`config.mk`:
```
export PLATFORM = asap7
export DESIGN_NAME = sap_controller_sequencer
export DESIGN_NICKNAME = d
export VERILOG_FILES = /design/src/rtl/sap_pkg.sv /design/src/rtl/sap_control_decoder.sv /design/src/rtl/sap_controller_sequencer.sv
export SDC_FILE = /design/constraint.sdc
export NUM_CORES = 1
export LEC_CHECK = 0
export ABC_AREA = 0
export BUFFER_PORTS_ARGS = -buffer_cell BUFx2_ASAP7_75t_R
export CORE_AREA = 1.5 1.5 5.6 5.8
export CORNER = BC
export DETAILED_ROUTE_END_ITERATION = 10
export DIE_AREA = 0 0 7.1 7.3
export HOLD_SLACK_MARGIN = 15.0
export PLACE_DENSITY = 0.64
export REMOVE_ABC_BUFFERS = 1
export SETUP_SLACK_MARGIN = 30.0
export SLEW_MARGIN = 15
export SYNTH_ARGS = -nofsm -noshare
export SYNTH_HDL_FRONTEND = slang
export SYNTH_SLANG_ARGS = --single-unit
```
`constraint.sdc`:
```
# times in ps, capacitances in fF
create_clock -name clk_i -period 235 [get_ports clk_i]
set_input_delay 58.75 -clock clk_i [delete_from_list [all_inputs] [get_ports clk_i]]
set_output_delay 58.75 -clock clk_i [all_outputs]
set_load 5 [all_outputs]
```
`src/rtl/sap_pkg.sv`:
```
// Shared definitions for the SAP-1 controller-sequencer: widths, opcodes,
// control-word bit positions and the machine-cycle state encoding.
package sap_pkg;

    localparam int unsigned OPCODE_W = 4;
    localparam int unsigned CON_W    = 12;
    localparam int unsigned TSTATE_W = 6;

    localparam logic [OPCODE_W-1:0] OP_LDA = 4'h0;
    localparam logic [OPCODE_W-1:0] OP_ADD = 4'h1;
    localparam logic [OPCODE_W-1:0] OP_SUB = 4'h2;
    localparam logic [OPCODE_W-1:0] OP_OUT = 4'hE;
    localparam logic [OPCODE_W-1:0] OP_HLT = 4'hF;

    localparam int unsigned CON_CP = 11;
    localparam int unsigned CON_EP = 10;
    localparam int unsigned CON_LM = 9;
    localparam int unsigned CON_CE = 8;
    localparam int unsigned CON_LI = 7;
    localparam int unsigned CON_EI = 6;
    localparam int unsigned CON_LA = 5;
    localparam int unsigned CON_EA = 4;
    localparam int unsigned CON_SU = 3;
    localparam int unsigned CON_EU = 2;
    localparam int unsigned CON_LB = 1;
    localparam int unsigned CON_LO = 0;

    typedef enum logic [2:0] {
        StIdle = 3'd0,
        StT1   = 3'd1,
        StT2   = 3'd2,
        StT3   = 3'd3,
        StT4   = 3'd4,
        StT5   = 3'd5,
        StT6   = 3'd6,
        StHalt = 3'd7
    } state_e;

    function automatic logic [CON_W-1:0] con_bit(input int unsigned idx);
        logic [CON_W-1:0] v;
        v      = '0;
        v[idx] = 1'b1;
        return v;
    endfunction

endpackage

```
`src/rtl/sap_control_decoder.sv`:
```
// Combinational decode of (phase, opcode) into the 12-bit control word.
// IDLE and HALT, and any unlisted opcode in T4..T6, produce an all-zero word.
module sap_control_decoder
    import sap_pkg::*;
(
    input  state_e              state_i,
    input  logic [OPCODE_W-1:0] opcode_i,
    output logic [CON_W-1:0]    con_o
);

    always_comb begin
        con_o = '0;
        unique case (state_i)
            StT1: con_o = con_bit(CON_EP) | con_bit(CON_LM);
            StT2: con_o = con_bit(CON_CP);
            StT3: con_o = con_bit(CON_CE) | con_bit(CON_LI);
            StT4: begin
                if (opcode_i == OP_LDA || opcode_i == OP_ADD || opcode_i == OP_SUB) begin
                    con_o = con_bit(CON_EI) | con_bit(CON_LM);
                end else if (opcode_i == OP_OUT) begin
                    con_o = con_bit(CON_EA) | con_bit(CON_LO);
                end
            end
            StT5: begin
                if (opcode_i == OP_LDA) begin
                    con_o = con_bit(CON_CE) | con_bit(CON_LA);
                end else if (opcode_i == OP_ADD || opcode_i == OP_SUB) begin
                    con_o = con_bit(CON_CE) | con_bit(CON_LB);
                end
            end
            StT6: begin
                if (opcode_i == OP_ADD) begin
                    con_o = con_bit(CON_EU) | con_bit(CON_LA);
                end else if (opcode_i == OP_SUB) begin
                    con_o = con_bit(CON_SU) | con_bit(CON_EU) | con_bit(CON_LA);
                end
            end
            StIdle, StHalt: con_o = '0;
            default:        con_o = '0;
        endcase
    end

endmodule

```
`src/rtl/sap_controller_sequencer.sv`:
```
// SAP-1 controller-sequencer: steps IDLE -> T1..T6 while run is high, stalls
// with a zeroed control word when run is low, and parks in HALT until reset.
module sap_controller_sequencer
    import sap_pkg::*;
(
    input  logic                clk_i,
    input  logic                rst_ni,
    input  logic                run_i,
    input  logic [OPCODE_W-1:0] opcode_i,
    output logic [CON_W-1:0]    con_o,
    output logic [TSTATE_W-1:0] t_state_o,
    output logic                halted_o
);

    state_e           state_q, state_d;
    logic [CON_W-1:0] dec_con;

    sap_control_decoder u_decoder (
        .state_i  (state_q),
        .opcode_i (opcode_i),
        .con_o    (dec_con)
    );

    always_ff @(posedge clk_i or negedge rst_ni) begin
        if (!rst_ni) begin
            state_q <= StIdle;
        end else begin
            state_q <= state_d;
        end
    end

    always_comb begin
        state_d = state_q;
        if (run_i) begin
            unique case (state_q)
                StIdle:  state_d = StT1;
                StT1:    state_d = StT2;
                StT2:    state_d = StT3;
                StT3:    state_d = StT4;
                StT4:    state_d = (opcode_i == OP_HLT) ? StHalt : StT5;
                StT5:    state_d = StT6;
                StT6:    state_d = StT1;
                StHalt:  state_d = StHalt;
                default: state_d = StIdle;
            endcase
        end
    end

    // A stalled phase keeps its t_state but must not assert any control line.
    always_comb begin
        con_o     = run_i ? dec_con : '0;
        t_state_o = '0;
        unique case (state_q)
            StT1:    t_state_o = 6'b000001;
            StT2:    t_state_o = 6'b000010;
            StT3:    t_state_o = 6'b000100;
            StT4:    t_state_o = 6'b001000;
            StT5:    t_state_o = 6'b010000;
            StT6:    t_state_o = 6'b100000;
            default: t_state_o = '0;
        endcase
        halted_o = (state_q == StHalt);
    end

endmodule
```
==> results.cfg, run 1 <==
[detailed_routing]
drtIter0Drc = 10
dr.pass1.iters = 2
via_count = 634
postRouteAntennaNets = 0
drc_errors = 0
avgRoutedWirePerCell_um = 1.46
via_per_inst = 5.07
wirelength_um = 182

[logic_synthesis]
netlist_top_cells_area = DFFASRHQNx1, AND3x1, AND2x2, AND3x4, OA21x2
yosysWarnings = 1
synthCells = 51
synth.cell_area_um2 = 5.85
ys_ff_latch = 3
syn_area_per_cell_um2 = 0.115
synth_area_leader_cell = DFFASRHQNx1
yosysSeqAreaShare_pct = 19.5
synth_top_area_share_pct = 19.5
yosysUniqueCellTypes = 24

[clock_tree]
numClockSinks = 3
clk_pin_slew_ps = 8
cts_buffer_depth = 2
tritoncts = built
insertion_delay_ps = 25
root_buffer = BUFx2
cts_buffers = 3
holdBufCountCts = 0
cts-htree-levels = 1

[floorplan]
die_x_um = 7.10
start_util_pct = 35.6
dieArea_um2 = 51.8
ios = 26
core_um2 = 16.4
num_rows = 15
die_h_um = 7.30

[critical_path]
arrival_ps = 166
cp_max_fo = 3
crit_type = reg -> out
cp-end-kind = output port
worstPathRequired_ps = 176
reg2reg_depth = 5
start_kind = register

[power]
switchingPower_uw = 167
ir_drop_mv = 10.5
pwr-share-clk_pct = 8.1
p_per_area_nw_per_um2 = 35200
combPwrFrac_pct = 81.2
power_frac_seq_pct = 10.7
p_int_uw = 236
swShare_pct = 41.4
p_leak_uw = 0.00852

[global_route]
grt_pass1_wl_um = 294
overflow = 0
grt_pass1_vias = 662
grtUsageTotal_pct = 4.50
grt_max_degree = 8

[timing]
tightestPinTransition_ps = 36.6
period_share_pct = 95.4
finalHoldViolations = 0
finalClockSkew_ps = 1.22
rsz0062_at_grt = yes
slew_violations = 0
max_freq_mhz = 4460
setup_viol = 0
setup_tns_ps = 0
period_needed_ps = 224
slew_headroom_pct = 88.5

[layout]
fin_util_pct = 70.0
drive_gt1_share_pct = 73.7
num_antenna_cells = 0
largest_reg_flops = 3
filler_cell_count = 103
reg_top3 = state_q: 3 flops
top_register = state_q
syn_to_final_growth_pct = 96.2
multi_input_area_um2 = 4.39
nets = 103
seq_area_um2 = 1.14

[run_status]
outcome = finished clean

[min_path]
hp-class = in -> async

[placement]
gp_congestion = 0.481
hpwl_um = 132
port_buffers = 25

[flow_run]
drv_cap = 0
-- power by group through the flow --
stage / Combinational, µW / Sequential [µW] / Clock, µW
floorplan: 140 / 62.1 / 0
global placement: 191 / 64.0 / 0
detailed placement: 192 / 64.0 / 0
CTS: 307 / 43.3 / 32.8
global route: 339 / 43.7 / 33.7
finish: 328 / 43.2 / 32.7
-- routing by layer --
layer / up-vias / GRT usage (%) / wire [µm]
M7: - / 0 / 0
M5: 0 / 2.88 / 11
M3: 42 / 8.76 / 83
M1: 258 / - / -
M4: 11 / 1.87 / 20
M6: 0 / 0 / 0
M2: 323 / 8.56 / 67
-- placed cells by master, fill, tap and decap left out --
cell,netlist,routed
BUFx3,0,17
BUFx2,1,15
BUFx6f,2,13
AND3x1,10,8
AND3x4,2,5
AND2x4,0,3
AND2x2,6,3
OA21x2,3,3
DFFASRHQNx1,3,3
TIEHIx1,1,3
INVx2,0,2
NAND2x1,2,2
INVx1,4,2
OR2x2,2,2
AO21x1,2,2
INVx4,2,1
INVx5,0,1
INVx3,1,1
OR3x4,1,1
NOR3x1,1,1
AO32x1,1,1
NOR2x1,1,1
OR5x1,1,1
OR3x1,1,1
AND4x2,1,1
AO221x2,1,1
XOR2x2,1,1
-- repair_timing --
item                                    4_1_cts  5_1_grt
endpoints found under the setup margin       18       14
setup buffers                                10        3
gates resized for setup                      35        7
pin swaps                                     7        6
-- worst max-delay path: stages (launching register included) --
cell and delay, ps:
DFFASRHQNx1 51, BUFx3 22, AND3x4 18, AND3x4 17, OR2x2 17, BUFx6f 14
-- final cells by class --
class,count,share of cell area (%)
well taps,30,7.62
clock buffers,4,2.54
tie cells,3,1.14
flip-flops and latches,3,9.91
multi-input cells,37,38.2
inverters,7,4.07
repair buffers,41,36.5
-- worst paths after layout --
path	start	to	slack [ps]
setup reg to reg	state_q[1]$_DFFE_PN0P_	state_q[0]$_DFFE_PN0P_	82
hold / removal	rst_ni	state_q[1]$_DFFE_PN0P_	26
setup / recovery	state_q[1]$_DFFE_PN0P_	con_o[9]	11
min in group clk_i	run_i	state_q[0]$_DFFE_PN0P_	72
max in group asynchronous	rst_ni	state_q[2]$_DFFE_PN0P_	198
hold reg to reg	state_q[0]$_DFFE_PN0P_	state_q[0]$_DFFE_PN0P_	78
-- cells in the mapped netlist (all sizes together) --
master / count
OR3: 2
INV: 7
AO21: 2
NAND2: 2
AO221: 1
AO32: 1
XOR2: 1
OR5: 1
OR2: 2
AND4: 1
AND3: 13
NOR2: 1
OA21: 3
DFFASRHQN: 3
TIEHI: 1
NOR3: 1
AND2: 6
BUF: 3
-- logic make-up after synthesis --
family | Yosys count | share of synthesized area (%)
xor+xnor | 1 | 2.74
simple gates | 29 | 50.6
compound gates | 7 | 13.0
buf+inv | 10 | 13.5
flops | 3 | 19.5
other cells | 1 | 0.748
-- per-stage QoR --
stage	instances	instance area (µm²)	worst slack [ps]	hold slack, ps	total power, µW
after floorplan	50	5.57	21.9	41.8	202
after global placement	108	8.53	16.6	52.8	255
after detailed placement	108	8.53	16.5	53.6	256
after CTS	122	10.9	10.4	25.9	383
after global routing	125	11.5	6.38	25.2	416
final	125	11.5	10.7	25.8	404
No activity file was read; power rests on OpenSTA's default activity.
==> run 2, diff against run 1 <==
SETUP_SLACK_MARGIN = 5.0   (was 30.0)
==> run 2 against run 1 <==
Global-route usage down 0.50 points. Fmax shrank 1.0%. Non-clock buffer count decreased by 7. Largest cell class unchanged. Clock skew rose by 0.073 ps.
==> results.cfg, run 2 (synthesis results as in run 1) <==
[critical_path]
start_kind = register
worstPathRequired_ps = 176
arrival_ps = 168
rrSetupSlack_ps = 91
slowest_stage = DFFASRHQNx1
crit_type = reg -> out
critPathBufInv = 3
crit_chain = BUFx6f, INVx4, AND3x2, OA21x2, OA21x2, BUFx2
cp-end-kind = output port
reg2reg_to = state_q[0]$_DFFE_PN0P_
r2r_start = state_q[1]$_DFFE_PN0P_
path_delay_family = buffers and inverters
cp_max_fo = 7
cpMostUsedCell = OA21x2
reg2reg_depth = 4
critical_path.startpoint = state_q[2]$_DFFE_PN0P_
critPathMaxStageDelay_ps = 41

[detailed_routing]
drc_errors = 0
avgRoutedWirePerCell_um = 1.42
wirelength_um = 168
dr.pass1.iters = 2
via_count = 576
route.m4.wl_um = 21
drtIter0Drc = 5
via_per_inst = 4.88
postRouteAntennaNets = 0
wl_m2_um = 62
m3WireLength_um = 73

[power]
p_leak_uw = 0.00642
power.total_uw = 339
p_per_area_nw_per_um2 = 34600
ir_drop_mv = 8.46

[clock_tree]
cts_buffer_depth = 2
root_buffer = BUFx2
cts-htree-levels = 1
insertion_delay_ps = 26
numClockSinks = 3
holdBufCountCts = 0
tritoncts = built
clk_pin_slew_ps = 8
cts_buffers = 3

[timing]
setup_tns_ps = 0
finalHoldViolations = 0
slew_headroom_pct = 88.7
tightestPinTransition_ps = 36.1
period_needed_ps = 227
setup_viol = 0
period_share_pct = 96.4
rsz0062_at_grt = no
finalClockSkew_ps = 1.29
max_freq_mhz = 4410
slew_violations = 0

[layout]
layout_common_cells = BUFx2, AND3x1, AND2x2, BUFx3, BUFx6f
drive_gt1_share_pct = 69.3
syn_to_final_growth_pct = 67.6
seq_area_um2 = 1.14
nets = 96
top_register = state_q
filler_cell_count = 114
num_antenna_cells = 0
multi_input_area_um2 = 3.99
largest_reg_flops = 3
reg_top3 = state_q: 3 flops
final_common_cell = BUFx2

[global_route]
grt_max_degree = 8
grtUsageTotal_pct = 4.01
grt_pass1_wl_um = 260
grt_pass1_vias = 610
overflow = 0

[floorplan]
core_um2 = 16.4
ios = 26
die_x_um = 7.10
dieArea_um2 = 51.8
die_h_um = 7.30
num_rows = 15
start_util_pct = 35.6

[placement]
port_buffers = 25
gp_congestion = 0.481
hpwl_um = 132

[run_status]
outcome = finished clean

[min_path]
hp-class = in -> async

[flow_run]
drv_cap = 0
[run 2: through the flow]
| stage | hold slack (ps) | util (%) | instances | area [µm²] | setup slack, ps |
|---|---|---|---|---|---|
| 2_1_floorplan | 41.8 | - | 50 | 5.57 | 21.9 |
| 3_3_place_gp | 52.8 | 52.0 | 108 | 8.53 | 16.6 |
| 3_5_place_dp | 53.6 | 52.0 | 108 | 8.53 | 16.5 |
| 4_1_cts | 25.9 | 57.7 | 117 | 9.46 | 6.86 |
| 5_1_grt | 25.2 | 59.7 | 118 | 9.80 | 4.31 |
| 6_report | 25.7 | 59.7 | 118 | 9.80 | 8.35 |
[run 2: repair_timing]
| action | in CTS | in global routing |
|---|---|---|
| setup endpoints to repair | 4 | 3 |
| resized for setup | 2 | 7 |
| pin swaps | 0 | 2 |
| setup buffers | 5 | 1 |
| hold endpoints to repair | 0 | 0 |
[run 2: cell type report]
type                       instances  share of cell area [%]
clock buffer                       4                    2.98
inverter                           7                    4.46
multi-input combinational         37                    40.8
sequential                         3                    11.6
tap                               30                    8.93
tie                                3                    1.34
timing repair buffer              34                    29.9
[run 2: worst max path at each step]
| stage | end | slack (ps) | cells past startpoint |
|---|---|---|---|
| after CTS | con_o[9] | 7 | 5 |
| final | con_o[5] | 8 | 6 |
| after detailed placement | con_o[9] | 16 | 6 |
| after floorplan | con_o[5] | 22 | 4 |
| after global routing | con_o[5] | 4 | 6 |
| after global placement | con_o[9] | 17 | 6 |
[run 2: worst reg2reg max path, stage by stage (launching register included)]
cell and delay (ps):
DFFASRHQNx1 51, BUFx3 21, BUFx3 14, OR3x4 34, NAND2x1 11
[run 2: where the power goes]
group | switching [µW] | internal, µW | total [µW]
Sequential | 8.22 | 35.2 | 43.4
Clock | 10.6 | 22.2 | 32.8
Combinational | 133 | 130 | 263
Total | 152 | 188 | 339
[run 2: per-layer routing]
layer  share of wire [%]  global-route usage (%)  vias to the layer above
M7                     0                       0                        -
M1                     -                       -                      244
M5                   6.5                    2.88                        0
M2                    37                    7.85                      284
M4                    13                    1.95                       11
M6                     0                       0                        0
M3                    43                    7.12                       37
==> run 3, diff against run 2 <==
CELL_PAD_IN_SITES_DETAIL_PLACEMENT = 1   (was default)
CELL_PAD_IN_SITES_GLOBAL_PLACEMENT = 1   (was default)
CORE_AREA = default   (was 1.5 1.5 5.6 5.8)
CORE_MARGIN = 1.5   (was default)
CORE_UTILIZATION = 31   (was default)
DIE_AREA = default   (was 0 0 7.1 7.3)
PLACE_DENSITY = 0.75   (was 0.64)
==> run 3 against run 2 <==
Power decreased by 12%. Sequential power grew 15%. Worst setup slack improved by 0.36 ps. Cell count decreased by 3.4%. Wire length grew 0.60%. Global-route usage hardly changed. First-iteration DRC count grew 40%.
==> results.cfg, run 3 (synthesis results as in run 1) <==
[min_path]
hp-class = in -> async

[timing]
slew_violations = 0
finalClockSkew_ps = 0.847
setup_tns_ps = 0
period_needed_ps = 226
finalHoldViolations = 0
slew_headroom_pct = 85.6
rsz0062_at_grt = yes
period_share_pct = 96.3
layout_setup_ws_ps = 8.71
setup_viol = 0
tightestPinTransition_ps = 46.0
max_freq_mhz = 4420

[critical_path]
arrival_ps = 168
critPathBufInv = 2
reg2reg_depth = 4
reg2reg_to = state_q[1]$_DFFE_PN0P_
worstPathRequired_ps = 176
r2r_start = state_q[1]$_DFFE_PN0P_
slowest_stage = DFFASRHQNx1
path_delay_family = simple AND/OR/NAND/NOR gates
cp-end-kind = output port
start_kind = register
crit_type = reg -> out
cp_max_fo = 7
critPathMaxStageDelay_ps = 47
rrSetupSlack_ps = 95
crit_chain = BUFx3, AND3x4, AND3x2, OR2x2, BUFx6f

[layout]
layout_common_cells = BUFx2, AND3x1, AND2x2, BUFx3, INVx1
nets = 92
instances_no_fill = 114
filler_cell_count = 157
reg_top3 = state_q: 3 flops
final_common_cell = BUFx2
syn_to_final_growth_pct = 55.4
drive_gt1_share_pct = 65.5
num_antenna_cells = 0
largest_reg_flops = 3
seq_area_um2 = 1.14
top_register = state_q
multi_input_area_um2 = 3.88

[detailed_routing]
wirelength_um = 169
postRouteAntennaNets = 0
via_count = 591
drtIter0Drc = 7
via_per_inst = 5.18
avgRoutedWirePerCell_um = 1.48
dr.pass1.iters = 2
drc_errors = 0

[global_route]
overflow = 0
grt_pass1_wl_um = 270
grtUsageTotal_pct = 4.00
grt_max_degree = 8
grt_pass1_vias = 613

[clock_tree]
cts-htree-levels = 1
clk_pin_slew_ps = 7
tritoncts = built
holdBufCountCts = 0
root_buffer = BUFx2
numClockSinks = 3
cts_buffers = 3
cts_buffer_depth = 2
insertion_delay_ps = 25

[floorplan]
ios = 26
die_x_um = 7.34
num_rows = 15
core_um2 = 17.5
dieArea_um2 = 53.9
start_util_pct = 33.4
die_h_um = 7.34

[placement]
gp_congestion = 0.512
dp_cells = 109
pre_cts_slack_ps = 14.7
hpwl_um = 143
port_buffers = 25

[power]
power.total_uw = 299
p_per_area_nw_per_um2 = 32900
p_leak_uw = 0.00579
ir_drop_mv = 8.34

[run_status]
outcome = finished clean

[flow_run]
drv_cap = 0
[run 3: worst max-delay path by stage]
stage               slack [ps]  cells past startpoint        to                    from
global placement            16                      6  con_o[9]                   run_i
finish                       9                      5  con_o[9]  state_q[1]$_DFFE_PN0P_
detailed placement          15                      6  con_o[9]                   run_i
global route                 4                      5  con_o[9]  state_q[1]$_DFFE_PN0P_
floorplan                   22                      4  con_o[5]  state_q[1]$_DFFE_PN0P_
CTS                          7                      5  con_o[9]  state_q[1]$_DFFE_PN0P_
[run 3: metrics by stage]
stage	instance area [µm²]	hold WS [ps]	util (%)
global placement	8.62	53.1	49.3
detailed placement	8.62	53.7	49.3
CTS	8.92	26.0	51.0
global route	9.08	25.7	51.9
floorplan	5.57	41.8	-
finish	9.08	26.3	51.9
[run 3: metal layers]
metal / global-route usage, % / share of wire [%] / wire length [µm]
M2: 7.99 / 40 / 67
M3: 7.19 / 42 / 71
M4: 2.89 / 13 / 22
M5: 1.64 / 4.7 / 8
M6: 0 / 0 / 0
M7: 0 / 0 / 0
[run 3: final cells by class]
class                           count  area share [%]
Inverter                            7            4.65
Timing Repair Buffer               30            25.8
Tie cell                            3            1.44
Tap cell                           30            9.63
Sequential cell                     3            12.5
Clock buffer                        4            3.21
Multi-Input combinational cell     37            42.7
[run 3: where the power goes]
| group | internal, µW | switching (µW) |
|---|---|---|
| clock network | 22.2 | 10.1 |
| logic | 98.9 | 118 |
| registers | 35.2 | 14.6 |
[run 3: repair_timing]
| action | CTS | global route |
|---|---|---|
| pin swaps | 0 | 0 |
| setup endpoints to repair | 1 | 3 |
| setup buffers | 0 | 1 |
| gates resized for setup | 1 | 3 |
| gates cloned | 0 | 0 |
[run 3: worst reg2reg max path: cells and delay by family (launching register included)]
| family | cells | stage delay, ps |
|---|---|---|
| compound gates | 2 | 32 |
| buf+inv | 1 | 22 |
| flops | 1 | 47 |
| simple gates | 1 | 27 |
